### src/rtl/div_pkg.sv
// div_pkg: shared widths, iteration bound and FSM state encoding for the divider
//   DIVD_W/DIVS_W/ACC_W : dividend, divisor and signed partial-remainder widths
//   ITER_LAST           : counter value of the final quotient-bit iteration
//   state_t             : controller states
package div_pkg;
    localparam int DIVD_W = 16;
    localparam int DIVS_W = 8;
    localparam int ACC_W  = 9;
    localparam logic [2:0] ITER_LAST = 3'd7;
    localparam logic [2:0] S_IDLE     = 3'd0;
    localparam logic [2:0] S_LOAD_LO  = 3'd1;
    localparam logic [2:0] S_LOAD_DIV = 3'd2;
    localparam logic [2:0] S_CHECK    = 3'd3;
    localparam logic [2:0] S_ITER     = 3'd4;
    localparam logic [2:0] S_CORRECT  = 3'd5;
    localparam logic [2:0] S_OUT_Q    = 3'd6;
    localparam logic [2:0] S_OUT_R    = 3'd7;
    typedef enum logic [2:0] {
        IDLE     = S_IDLE,
        LOAD_LO  = S_LOAD_LO,
        LOAD_DIV = S_LOAD_DIV,
        CHECK    = S_CHECK,
        ITER     = S_ITER,
        CORRECT  = S_CORRECT,
        OUT_Q    = S_OUT_Q,
        OUT_R    = S_OUT_R
    } state_t;
endpackage

### src/rtl/div_addsub.sv
// div_addsub: combinational 9-bit adder/subtractor, result modulo 2^9
//   a, b : operands
//   sub  : 1 selects a - b, 0 selects a + b
//   y    : result
module div_addsub
    import div_pkg::*;
(
    input  logic [ACC_W-1:0] a,
    input  logic [ACC_W-1:0] b,
    input  logic             sub,
    output logic [ACC_W-1:0] y
);
    assign y = sub ? a - b : a + b;
endmodule

### src/rtl/nonrestoring_divider.sv
// nonrestoring_divider: byte-serial 16/8 unsigned non-restoring divider
//   clk, rst_b : clock, asynchronous active-low reset
//   begin_op   : start request, honoured only in IDLE
//   inbus      : dividend high, dividend low, divisor on consecutive cycles
//   outbus     : quotient then remainder, 8'h00 otherwise
//   out_valid  : outbus carries a result byte
//   busy       : controller is not idle
//   err        : divide-by-zero or quotient overflow, qualified by out_valid
//   end_op     : pulse with the remainder byte
module nonrestoring_divider
    import div_pkg::*;
(
    input  logic       clk,
    input  logic       rst_b,
    input  logic       begin_op,
    input  logic [7:0] inbus,
    output logic [7:0] outbus,
    output logic       out_valid,
    output logic       busy,
    output logic       err,
    output logic       end_op
);
    state_t              state;
    logic [DIVD_W-1:0]   d;
    logic [DIVS_W-1:0]   v;
    logic [ACC_W-1:0]    a;
    logic [7:0]          qr;
    logic [2:0]          cnt;
    logic                err_q;
    logic [ACC_W-1:0]    as_a;
    logic [ACC_W-1:0]    as_y;
    logic                as_sub;

    // One adder serves both the iteration step (on the shifted remainder)
    // and the final sign correction (always an add).
    assign as_a   = state == ITER ? {a[ACC_W-2:0], qr[7]} : a;
    assign as_sub = state == ITER && !a[ACC_W-1];

    div_addsub u_addsub (
        .a   (as_a),
        .b   ({1'b0, v}),
        .sub (as_sub),
        .y   (as_y)
    );

    always_ff @(posedge clk or negedge rst_b) begin
        if (!rst_b) begin
            state <= IDLE;
            d     <= '0;
            v     <= '0;
            a     <= '0;
            qr    <= '0;
            cnt   <= '0;
            err_q <= 1'b0;
        end else begin
            case (state)
                IDLE: if (begin_op) begin
                    d[15:8] <= inbus;
                    err_q   <= 1'b0;
                    state   <= LOAD_LO;
                end
                LOAD_LO: begin
                    d[7:0] <= inbus;
                    state  <= LOAD_DIV;
                end
                LOAD_DIV: begin
                    v     <= inbus;
                    state <= CHECK;
                end
                // A high byte not below the divisor means the quotient
                // cannot fit in 8 bits.
                CHECK: if (v == '0 || d[15:8] >= v) begin
                    err_q <= 1'b1;
                    state <= OUT_Q;
                end else begin
                    a     <= {1'b0, d[15:8]};
                    qr    <= d[7:0];
                    cnt   <= '0;
                    state <= ITER;
                end
                ITER: begin
                    a     <= as_y;
                    qr    <= {qr[6:0], ~as_y[ACC_W-1]};
                    cnt   <= cnt + 3'd1;
                    state <= cnt == ITER_LAST ? CORRECT : ITER;
                end
                // A negative final remainder is restored by one add.
                CORRECT: begin
                    if (a[ACC_W-1])
                        a <= as_y;
                    state <= OUT_Q;
                end
                OUT_Q: state <= OUT_R;
                OUT_R: state <= IDLE;
                default: state <= IDLE;
            endcase
        end
    end

    assign busy      = state != IDLE;
    assign out_valid = state == OUT_Q || state == OUT_R;
    assign end_op    = state == OUT_R;
    assign err       = err_q && out_valid;
    assign outbus    = !out_valid || err_q ? 8'h00 : state == OUT_Q ? qr : a[7:0];
endmodule

### config.mk
export PLATFORM = ihp-sg13g2
export DESIGN_NAME = nonrestoring_divider
export DESIGN_NICKNAME = d
export VERILOG_FILES = /design/src/rtl/div_pkg.sv /design/src/rtl/div_addsub.sv /design/src/rtl/nonrestoring_divider.sv
export SDC_FILE = /design/constraint.sdc
export NUM_CORES = 1
export LEC_CHECK = 0
export ABC_AREA = 1
export BUFFER_PORTS_ARGS = -buffer_cell sg13g2_buf_4
export CORE_MARGIN = 35
export CORE_UTILIZATION = 42
export DETAILED_ROUTE_END_ITERATION = 7
export PLACE_DENSITY = 0.69
export SYNTH_ARGS = -nofsm -noshare
export SYNTH_HDL_FRONTEND = slang
export SYNTH_SLANG_ARGS = --single-unit
export TNS_END_PERCENT = 50
### constraint.sdc
create_clock -name clk -period 3.37 [get_ports clk]
set_input_delay 0.674 -clock clk [delete_from_list [all_inputs] [get_ports clk]]
set_output_delay 0.674 -clock clk [all_outputs]
set_load 0.02 [all_outputs]
---- Yosys cells after proc, flatten, opt, wreduce, memory -nomap -nowiden ----
Index checks and enable logic that the tools add are counted.
storage, ports and cells
  bits of input ports ..................... 11
  word-level logic and storage cells ...... 62
  output and inout port bits .............. 12
  register bits after elaboration ......... 48
cells by class
  bitwise logic cells ..................... 1
  order comparisons ....................... 1
  equal/unequal tests ..................... 12
  add/sub/neg operators ................... 3
  reduce and logical (&&, ||, !) cells .... 18
  muxes and demuxes ....................... 18
operators with widths
  kind                   count
  $mux W9                4
  $pmux W9 S3            1
  $mux W8                3
  $pmux W3 S8            1
  $pmux W8 S2            1
  $eq A3 B3 Y1 const B   5
  $add A9 B8 Y9          1
  $sub A9 B8 Y9          1
  $ge A8 B8 Y1           1
  $logic_not A8 Y1       1
  $ne A2 B2 Y1 const B   4
  $eq A3 B2 Y1 const B   2
  $mux W3                2
  $pmux W3 S2            1
  $reduce_and A2 Y1      3
  $reduce_and A3 Y1      2
  $reduce_bool A3 Y1     2
  $reduce_bool A2 Y1     2
  $add A3 B1 Y3 const B  1
  $eq A3 B1 Y1 const B   1
  $logic_not A3 Y1       1
  $logic_or A1 B1 Y1     3
  $mux W1                3
  $logic_and A1 B1 Y1    2
  4 further kinds        5

---- Longest topological paths before layout ----
Gate-level depths: netlist of the first run.
  word-level depth ........................ 6
  gate-level depth with buffers ........... 22
  gate-level depth less buffers ........... 21

---- Hierarchy ----
From an unflattened synthesis of the first run, not the netlist that was laid out.
second synthesis, totals
  cell total of the unflattened synthesis .. 380
  area, all modules ....................... 5325.1 um^2
by module, submodules not included
  module                area each (um^2)  sequential area each (um^2)  cells an instance  times used
  nonrestoring_divider  4584.8            2351.5                       313                1
  div_addsub            740.3             0.0                          67                 1

---- Least setup slack after synthesis of the first run ----
No wires, ideal clock.
  path kind ............................... register to output
  start point ............................. reg state[2]
  end point ............................... out outbus[4]
  required time ........................... 2696 ps
  stages on the path, launching flop included .. 7
  buffers on the path ..................... 2
  data arrival time ....................... 971 ps
  slack ................................... 1725 ps
  path through ............................ dfrbpq_1 buf_2 nand2_1 nor2_1 buf_1 o21ai_1 a21oi_1
between the ends
  word-level cells in the longest chain between the ends .. 5
  elaborated cells between the ends (all ways) .. 7
  those cells by class .................... 2 x eq/ne; 2 x mux; 3 x reduce/logical
RTL lines
  item                                    RTL line                                                  text
  from (decl)                             nonrestoring_divider.sv:23                                state_t state;
  from (signal assigned)                  nonrestoring_divider.sv:85                                state <= cnt == ITER_LAST ? CORRECT : ITER;
  $eq A3 B3 Y1, on equally long branches  nonrestoring_divider.sv:101, nonrestoring_divider.sv:104
  $logic_or A1 B1 Y1                      nonrestoring_divider.sv:101                               assign out_valid = state == OUT_Q || state == OUT_R;
  $logic_not A1 Y1                        nonrestoring_divider.sv:104                               assign outbus = !out_valid || err_q ? 8'h00 : state == OUT_Q ? qr : a[7:0];
  $logic_or A1 B1 Y1                      nonrestoring_divider.sv:104
  $mux W8 *                               nonrestoring_divider.sv:104
  to (decl)                               nonrestoring_divider.sv:17                                output logic [7:0] outbus,
Mark *: on every way between the ends. The rest lies on a longest branch, timed or not.

---- Worst setup path in the final report of the first run ----
  start point ............................. reg state[2]
  end point ............................... out outbus[2]
Same word-level chain as after synthesis.

==> reports/qor.yml, run 1 <==
run_status:
  status: "complete, no violations"
sta:
  slew_headroom_pct: 86.9
  holdWs_ns: 0.295
  drv_fanout: 0
  layout_worst_path_cycle_share_pct: 64.8
  slew_viol_final: 0
  skew_ns: 0.0119
  max_slew.worst_pin.slew_ns: 0.329
  period_minus_slack_ns: 2.18
  setup-violations-final: 0
  hold_viol: 0
  rsz0062_at_grt: "false"
  fin_tns_setup_ns: 0
  max_clock_freq_mhz: 458
synthesis:
  synth_top_area_cell: "dfrbpq_1"
  ys_seq_elements: 48
  avgSynthCellArea_um2: 13.7
  syn_area_mm2: 0.00511
  yosysUniqueCellTypes: 27
  synthTopCellsByArea: "dfrbpq_1 46%, o21ai_1 11%, nand2_1 8.5%"
  synth_seq_area_share_pct: 46.1
  syn_inst: 373
  ys_warn_count: 1
  yosysTopAreaCellShare_pct: 46.1
  synthesis.nets: 384
critical_path:
  cp_slowest_cell: "dfrbpq_1"
  cp-start-kind: "register"
  arrival_ns: 1.51
  cp_slowest_stage_delay_ns: 0.28
  cp_cell_sequence: "nand2_1 -> nor2_1 -> buf_1 -> inv_1 -> o21ai_1 -> a21oi_1 -> buf_4"
  rrSetupSlack_ns: 1.41
  required_ns: 2.70
  critical_path_class: "register to output pin"
  cp-end-kind: "output pin"
  path_max_fanout: 8
clock_tree:
  clockBufferDepth: 2
  h-tree-depth: 3
  clockRootBuffer: "buf_4"
  hold_buffers: 0
  clk_latency_ns: 0.23
  cts_tree: "done"
  cts_setup_buffers: 0
  clkSlewWorstSetupHoldPaths_ns: 0.05
  clock-sinks: 48
  cts_resized: 0
  numCtsBuffers: 9
floorplan:
  taps: 0
  dieArea_mm2: 0.0325
  die_height_um: 180
  pin_count: 23
  die-width_um: 180
  rows: 28
  initial_core_util_pct: 43.9
  core_mm2: 0.0116
global_routing:
  grt_max_degree: 9
  grt_pass1_wl_mm: 16.0
  antenna_found_initial: 0
  first_global_vias: 2525
  grt_use_total_pct: 4.18
  grt_overflow: 0
detailed_routing:
  metal2_length_mm: 5.57
  dr_wl_metal4_um: 168
  metal3WireLength_mm: 4.26
  drt-vias-per-instance: 6.04
  wl_mm: 10.0
  drtIter0Drc: 139
  num_vias: 2495
  first_pass_iters: 4
  antenna_left: 0
  drc: 0
  avgRoutedWirePerCell_um: 24.2
placed_design:
  dp_hpwl_mm: 8.00
  dp_cells: 404
  portBuffers: 22
  globalplace.congestion: 0.473
cells_and_area:
  instances_no_fill: 413
  fin_nets: 426
  drive_above_1_share_pct: 11.6
  antenna_cells: 0
  final_cell_mix: "60 x nand2_1, 60 x o21ai_1, 49 x inv_1"
  syn_to_final_growth_pct: 9.45
run:
  maxCapViolations: 0
power:
  irDropWorstVdd_v: 0.0134
  power.density_mw_per_mm2: 502
  power_leakage_nw: 401
worst_hold_path:
  hold_class: "register to register"
==> flip-flops by register name (all words and copies together) (netlist names) <==
name	flops
qr	8
v	8
state	3
cnt	3
d	16
a	9
err_q	1
==> cells in the mapped netlist <==
cell and n:
xnor2_1 12, xor2_1 1, nand3b_1 1, buf_8 1, a221oi_1 1, nor2b_1 3, inv_1 49, nand2_1 60
a21o_1 1, nand3_1 13, nand2b_2 2, nor2_2 1, a21oi_1 39, buf_4 2, nand2b_1 9, a21oi_2 1
nor3_1 3, buf_1 10, nand2_2 12, or2_1 4, dfrbpq_1 48, nor2_1 29, a22oi_1 8, inv_2 1
buf_2 1, o21ai_1 60, nand4_1 1
==> final timing paths <==
kind	start	endpoint	cells after the start
worst min-delay path	qr[7]$_DFFE_PN0P_	qr[7]$_DFFE_PN0P_	2
min in group asynchronous	rst_b	v[6]$_DFFE_PN0P_	1
worst min register to register	qr[7]$_DFFE_PN0P_	qr[7]$_DFFE_PN0P_	2
worst max-delay path	state[2]$_DFFE_PN0P_	outbus[2]	7
worst max register to register	state[1]$_DFFE_PN0P_	a[8]$_DFFE_PN0P_	20
max in group asynchronous	rst_b	a[8]$_DFFE_PN0P_	4
==> metal layers <==
layer | up-vias | global-route usage, % | share of wire (%)
Metal5 | - | 0 | 0
Metal4 | 0 | 0 | 1.7
Metal3 | 44 | 6.36 | 43
Metal2 | 1111 | 10.8 | 56
Metal1 | 1340 | - | -
==> critical path: cells and delay by family, from the launching register on <==
kind / cells / cell delay, ns
AO/OA/AOI/OAI: 2 / 0.16
AND/OR/NAND/NOR: 2 / 0.43
flip-flops: 1 / 0.28
buffers and inverters: 3 / 0.40
==> cells by family after synthesis <==
group / after synthesis / share of synthesized area, %
AOI/OAI and AO/OA: 110 / 20.1
xor gates and xnor gates: 13 / 3.70
buffers and inverters: 64 / 8.00
DFF: 48 / 46.1
and+or+nand+nor: 138 / 22.1
==> final cells by class <==
type | count | area [um^2]
repair buffers | 45 | 486
flip-flops and latches | 48 | 2350
clock buffers | 9 | 131
fillers | 706 | 6050
inverters | 50 | 274
multi-input cells | 261 | 2350
==> where the power goes <==
group	internal, mW	total, mW	switching [mW]
logic	0.493	1.27	0.781
clock network	0.0985	0.227	0.128
registers	1.16	1.30	0.148
total	1.75	2.81	1.06
==> per-stage QoR <==
stage	setup WS [ns]	util [%]	area [um^2]	power, mW
after floorplan	1.72	-	5110	2.27
after global placement	1.47	46.9	5460	2.55
after detailed placement	1.44	46.9	5460	2.58
after CTS	1.20	48.0	5590	2.81
after global routing	1.04	48.0	5590	3.02
final	1.19	48.0	5590	2.81
No activity file was read; power rests on OpenSTA's default activity.
==> run 2, diff against run 1 <==
ABC_AREA = 0   (was 1)
PLACE_DENSITY = 0.7   (was 0.69)
clock period = 1.8 ns   (was 3.37 ns; I/O delays follow)
==> reports/qor.yml, run 2 <==
run_status:
  status: "complete, no violations"
cells_and_area:
  regArea_mm2: 0.00236  # +0.31%
  postLayoutCellArea_mm2: 0.00723  # +29%
  fin_nets: 533  # +25%
  final_cell_mix: "61 x buf_1, 48 x o21ai_1, 44 x dfrbpq_1"
  multi_input_area_mm2: 0.00366  # +56%
  syn_to_final_growth_pct: 12.5
  regMostFlops: "d"
  largest_reg_flops: 16  # unchanged
  antenna_cells: 0  # unchanged
  post-route-util_pct: 50.0  # +2.0 points
  largest_registers: "d x16, a x9"
  layout_commonest_cell: "buf_1"
  drive_above_1_share_pct: 14.4  # +2.8 points
  fillCellCount: 828  # +17%
critical_path:
  path_max_fanout: 5  # -3
  rrSetupSlack_ns: 0.02  # -1.39 ns
  required_ns: 1.89  # -0.81 ns
  arrival_ns: 1.88  # +0.37 ns
  worstReg2RegEnd: "qr[0]$_DFFE_PN0P_"
  worst-r2r-cell-count: 11  # -45%
  crit_start: "state[1]$_DFFE_PN0P_"
  critical_path_class: "register to register"
  cp-end-kind: "register"
  cp-start-kind: "register"
  r2r_start: "state[1]$_DFFE_PN0P_"
global_routing:
  first_global_vias: 3351  # +33%
  grt_use_total_pct: 4.97  # +0.79 points
  grt_overflow: 0  # unchanged
  grt_pass1_wl_mm: 21.7  # +35%
  grt_max_degree: 9  # unchanged
  antenna_found_initial: 0  # unchanged
sta:
  setup-violations-final: 0  # unchanged
  holdWs_ns: 0.301  # +0.00653 ns
  skew_ns: 0.00840  # -0.00346 ns
  max_slew.worst_pin.slew_ns: 0.360  # +0.0309 ns
  layout_worst_path_cycle_share_pct: 99.0
  fin_ws_ns: 0.0175  # -1.17 ns
  rsz0062_at_grt: "true"
  drv_fanout: 0  # unchanged
  hold_viol: 0  # unchanged
  slew_headroom_pct: 85.7  # -1.2 points
  period_minus_slack_ns: 1.78
  slew_viol_final: 0  # unchanged
  max_clock_freq_mhz: 561
clock_tree:
  clock-sinks: 48  # unchanged
  clockRootBuffer: "buf_4"
  numCtsBuffers: 9  # unchanged
  clk_latency_ns: 0.24  # about the same
  clkSlewWorstSetupHoldPaths_ns: 0.05  # about the same
  h-tree-depth: 3  # unchanged
  clockBufferDepth: 2  # unchanged
  cts_tree: "done"
worst_hold_path:
  hold_class: "primary input to asynchronous set/reset pin"
floorplan:
  die_height_um: 194  # +7.5%
  initial_core_util_pct: 44.5  # +0.58 points
  taps: 0  # unchanged
  rows: 31  # +11%
  die-width_um: 194  # +7.5%
  dieArea_mm2: 0.0375  # +15%
  core_mm2: 0.0145  # +24%
  pin_count: 23  # unchanged
synthesis:
  synthTopCellsByArea: "dfrbpq_1 37%, mux2_1 11%, o21ai_1 6.8%"
  synth_top_area_cell: "dfrbpq_1"
  synthesis.nets: 453  # +18%
  syn_inst: 442  # +18%
  ys_seq_elements: 48  # unchanged
  avgSynthCellArea_um2: 14.5  # +6.3%
  syn_area_mm2: 0.00643  # +26%
  yosysTopAreaCellShare_pct: 36.6  # -9.5 points
  synth_ff_type: "dfrbpq_1"
  netlist_top_cells_count: "48 x dfrbpq_1, 48 x o21ai_1, 41 x nand2_1, 39 x mux2_1, 37 x a21oi_1"
  ys_warn_count: 1  # unchanged
  synth_seq_area_share_pct: 36.6  # -9.5 points
  yosysUniqueCellTypes: 36  # +33%
detailed_routing:
  drt-vias-per-instance: 6.75  # +12%
  metal2_length_mm: 6.98  # +25%
  first_pass_iters: 5  # +1
  metal3WireLength_mm: 6.58  # +54%
  drc: 0  # unchanged
  dr_wl_metal4_um: 655  # +290%
  avgRoutedWirePerCell_um: 27.4  # +13%
  wl_mm: 14.2  # +42%
  drtIter0Drc: 207  # +49%
  antenna_left: 0  # unchanged
  num_vias: 3510  # +41%
power:
  power.density_mw_per_mm2: 947  # +89%
  power_mw: 6.85  # +140%
  irDropWorstVdd_v: 0.0142  # +6.1%
  power_leakage_nw: 493  # +23%
placed_design:
  pre_cts_ws_ns: -0.0623  # -1.50 ns
  dp_hpwl_mm: 11.2  # +40%
  place_area_mm2: 0.00691  # +27%
  portBuffers: 22  # unchanged
  globalplace.congestion: 0.506  # +7.1%
run:
  maxCapViolations: 0  # unchanged
## run 2: worst max-delay path by stage
| stage | slack [ns] | to |
|---|---|---|
| floorplan | 0.06 | a[8]$_DFFE_PN0P_ |
| detailed placement | -0.06 | qr[7]$_DFFE_PN0P_ |
| CTS | -0.04 | qr[0]$_DFFE_PN0P_ |
| finish | 0.02 | qr[0]$_DFFE_PN0P_ |
| global placement | -0.02 | qr[4]$_DFFE_PN0P_ |
| global route | -0.07 | a[7]$_DFFE_PN0P_ |
## run 2: cells by family after synthesis
group | after synthesis | synth area share [%]
AO/OA/AOI/OAI | 111 | 17.2
XOR/XNOR | 15 | 3.39
buffers and inverters | 53 | 7.08
flip-flops | 48 | 36.6
multiplexers | 40 | 11.3
AND/OR/NAND/NOR | 175 | 24.4
## run 2: final cells by class
cell class / count / share of cell area (%)
sequential: 48 / 32.6
timing repair buffer: 103 / 13.5
multi-input combinational: 341 / 50.6
clock buffer: 9 / 1.81
inverter: 19 / 1.46
## run 2: per-stage QoR
| step | std cells | TNS [ns] |
|---|---|---|
| 3_3_place_gp | 498 | -0.148 |
| 2_1_floorplan | 442 | 0 |
| 3_5_place_dp | 498 | -0.447 |
| 4_1_cts | 507 | -0.0373 |
| 6_report | 520 | 0 |
| 5_1_grt | 520 | -0.174 |
## run 2: layer usage
layer	GRT usage, %	vias up	share of wire (%)
Metal1	-	1737	-
Metal2	11.6	1628	49
Metal3	8.46	145	46
Metal4	0.165	0	4.6
Metal5	0	-	0
## run 2: repair_timing
action | 4_1_cts | 5_1_grt
pin swaps | 1 | 24
hold buffers | 0 | 0
resized for setup | 2 | 23
setup endpoints to repair | 9 | 22
setup buffers | 0 | 13
## run 2: where the power goes
part | total (mW) | internal [mW] | switching (mW)
Sequential | 2.57 | 2.21 | 0.360
Combinational | 3.86 | 1.78 | 2.08
Clock | 0.419 | 0.184 | 0.235
Total | 6.85 | 4.17 | 2.68
## run 2: critical path, cell delays in order (launching register included)
cell and delay, ns:
dfrbpq_2 0.20, or2_2 0.18, buf_8 0.10, o21ai_1 0.14
nand2_1 0.10, a221oi_1 0.23, nor4_1 0.10, a21oi_1 0.08
o21ai_1 0.06, buf_2 0.12, a221oi_1 0.18, nand4_1 0.15
==> run 3, diff against run 2 <==
ABC_AREA = 1   (was 0)
PLACE_DENSITY = default   (was 0.7)
PLACE_DENSITY_LB_ADDON = 0.08   (was default)
clock period = 2.2 ns   (was 1.8 ns; I/O delays follow)
==> reports/qor.yml, run 3 (synthesis results as in run 1) <==
floorplan:
  taps: 0  # unchanged
  core_mm2: 0.0116  # -20%
  dieArea_mm2: 0.0325  # -13%
  pin_count: 23  # unchanged
  rows: 28  # -9.7%
  die-width_um: 180  # -6.9%
  die_height_um: 180  # -6.9%
  initial_core_util_pct: 43.9  # -0.58 points
run:
  maxCapViolations: 0  # unchanged
detailed_routing:
  drtIter0Drc: 63  # -70%
  num_vias: 2497  # -29%
  wl_mm: 10.3  # -28%
  drc: 0  # unchanged
  metal2_length_mm: 5.40  # -23%
  dr_wl_metal4_um: 148  # -77%
  avgRoutedWirePerCell_um: 24.8  # -9.5%
  first_pass_iters: 4  # -1
  metal3WireLength_mm: 4.76  # -28%
  drt-vias-per-instance: 6.00  # -11%
  antenna_left: 0  # unchanged
clock_tree:
  cts_tree: "done"
  clockRootBuffer: "buf_4"
  numCtsBuffers: 9  # unchanged
  clkSlewWorstSetupHoldPaths_ns: 0.05  # about the same
  h-tree-depth: 3  # unchanged
  cts_setup_buffers: 0  # unchanged
  clk_latency_ns: 0.24  # about the same
  clock-sinks: 48  # unchanged
  cts_resized: 0  # -2
  clockBufferDepth: 2  # unchanged
  hold_buffers: 0  # unchanged
sta:
  drv_fanout: 0  # unchanged
  fin_tns_setup_ns: 0  # unchanged
  slew_viol_final: 0  # unchanged
  rsz0062_at_grt: "false"
  hold_viol: 0  # unchanged
  period_minus_slack_ns: 1.97  # +0.191 ns
  skew_ns: 0.0114  # +0.00302 ns
  max_slew.worst_pin.slew_ns: 0.386  # +0.0268 ns
  slew_headroom_pct: 84.6  # -1.1 points
  layout_worst_path_cycle_share_pct: 89.7  # -9.3 points
  max_clock_freq_mhz: 507  # -9.7%
  setup-violations-final: 0  # unchanged
critical_path:
  worst-r2r-cell-count: 18  # +7
  rrSetupSlack_ns: 0.23  # +0.21 ns
  arrival_ns: 2.09  # +0.21 ns
  required_ns: 2.32  # +0.43 ns
  cp_slowest_stage_delay_ns: 0.32  # +0.09 ns
  worstReg2RegEnd: "qr[0]$_DFFE_PN0P_"
  r2r_start: "state[1]$_DFFE_PN0P_"
  cp-start-kind: "register"
  crit_top_cell: "nand2_2"
  cp_slowest_cell: "nand3_1"
  path_max_fanout: 7  # +2
  critical_path_class: "register to register"
  cp_cell_sequence: "nor2_2 -> nand3_1 -> o21ai_1 -> xnor2_1 -> nor2_1 -> o21ai_1 -> nand2_1 -> nand2_2 -> nand2_2 -> nand2_2 -> nand2_2 -> nand2_2 -> nand2_2 -> nand2_2 -> nand2_2 -> nand3_1 -> nand3_1 -> nand2_1"
  cp-end-kind: "register"
cells_and_area:
  final_cell_mix: "60 x nand2_1, 60 x o21ai_1, 49 x inv_1"
  instances_no_fill: 416  # -20%
  syn_to_final_growth_pct: 10.3
  largest_reg_flops: 16  # unchanged
  fin_nets: 429  # -20%
  postLayoutCellArea_mm2: 0.00563  # -22%
  largest_registers: "d x16, a x9"
  drive_above_1_share_pct: 12.3  # -2.2 points
  multi_input_area_mm2: 0.00235  # -36%
  regMostFlops: "d"
  antenna_cells: 0  # unchanged
  regArea_mm2: 0.00235  # -0.31%
  fillCellCount: 723  # -13%
worst_hold_path:
  hold_class: "register to register"
  holdPathStages: 2
  min_to: "qr[4]$_DFFE_PN0P_"
  hp-start: "qr[4]$_DFFE_PN0P_"
power:
  power_mw: 4.35  # -37%
  power.density_mw_per_mm2: 772  # -18%
  irDropWorstVdd_v: 0.0122  # -14%
  power_leakage_nw: 398  # -19%
global_routing:
  grt_use_total_pct: 4.31  # -0.66 points
  grt_max_degree: 9  # unchanged
  grt_pass1_wl_mm: 16.2  # -25%
  grt_overflow: 0  # unchanged
  antenna_found_initial: 0  # unchanged
  first_global_vias: 2541  # -24%
placed_design:
  portBuffers: 22  # unchanged
  globalplace.congestion: 0.479  # -5.4%
  place_area_mm2: 0.00550  # -20%
  dp_cells: 407  # -18%
  dp_hpwl_mm: 8.31  # -26%
run_status:
  status: "complete, no violations"
==> run 3: report_power, final <==
group / switching, mW / internal (mW) / total (mW)
Sequential: 0.231 / 1.77 / 2.00
Clock: 0.199 / 0.151 / 0.350
Combinational: 1.21 / 0.784 / 1.99
Total: 1.64 / 2.70 / 4.35
==> run 3: stage by stage <==
step | util (%) | hold slack, ns | setup WS [ns]
after floorplan | - | 0.266 | 0.607
after global placement | 47.3 | 0.280 | 0.300
after detailed placement | 47.3 | 0.281 | 0.261
after CTS | 48.4 | 0.294 | 0.240
after global routing | 48.4 | 0.312 | 0.0113
final | 48.4 | 0.291 | 0.226
==> run 3: how the worst max path moves through the flow <==
stage / to / cells after the start / start / slack (ns)
floorplan: a[8]$_DFFE_PN0P_ / 22 / state[0]$_DFFE_PN0P_ / 0.61
global placement: qr[0]$_DFFE_PN0P_ / 22 / state[1]$_DFFE_PN0P_ / 0.30
detailed placement: a[8]$_DFFE_PN0P_ / 19 / state[1]$_DFFE_PN0P_ / 0.26
CTS: qr[0]$_DFFE_PN0P_ / 18 / state[1]$_DFFE_PN0P_ / 0.24
global route: qr[0]$_DFFE_PN0P_ / 22 / state[1]$_DFFE_PN0P_ / 0.01
finish: qr[0]$_DFFE_PN0P_ / 18 / state[1]$_DFFE_PN0P_ / 0.23
==> run 3: final cells by class <==
type                    instances  area share [%]
repair buffers                 48            9.38
multi-input cells             261            41.7
flip-flops and latches         48            41.8
clock buffers                   9            2.32
inverters                      50            4.87
==> run 3: per-layer routing <==
| metal | global-route usage, % | up-vias | part of all wire, % |
|---|---|---|---|
| Metal1 | - | 1340 | - |
| Metal5 | 0 | - | 0 |
| Metal3 | 7.23 | 35 | 46 |
| Metal2 | 10.3 | 1122 | 52 |
| Metal4 | 0 | 0 | 1.4 |
==> run 3: critical path, delay by kind of cell, from the launching register on <==
kind	cells	cell delay (ns)
AOI/OAI and AO/OA	2	0.27
and+or+nand+nor	15	1.22
xor gates and xnor gates	1	0.15
DFF	1	0.23
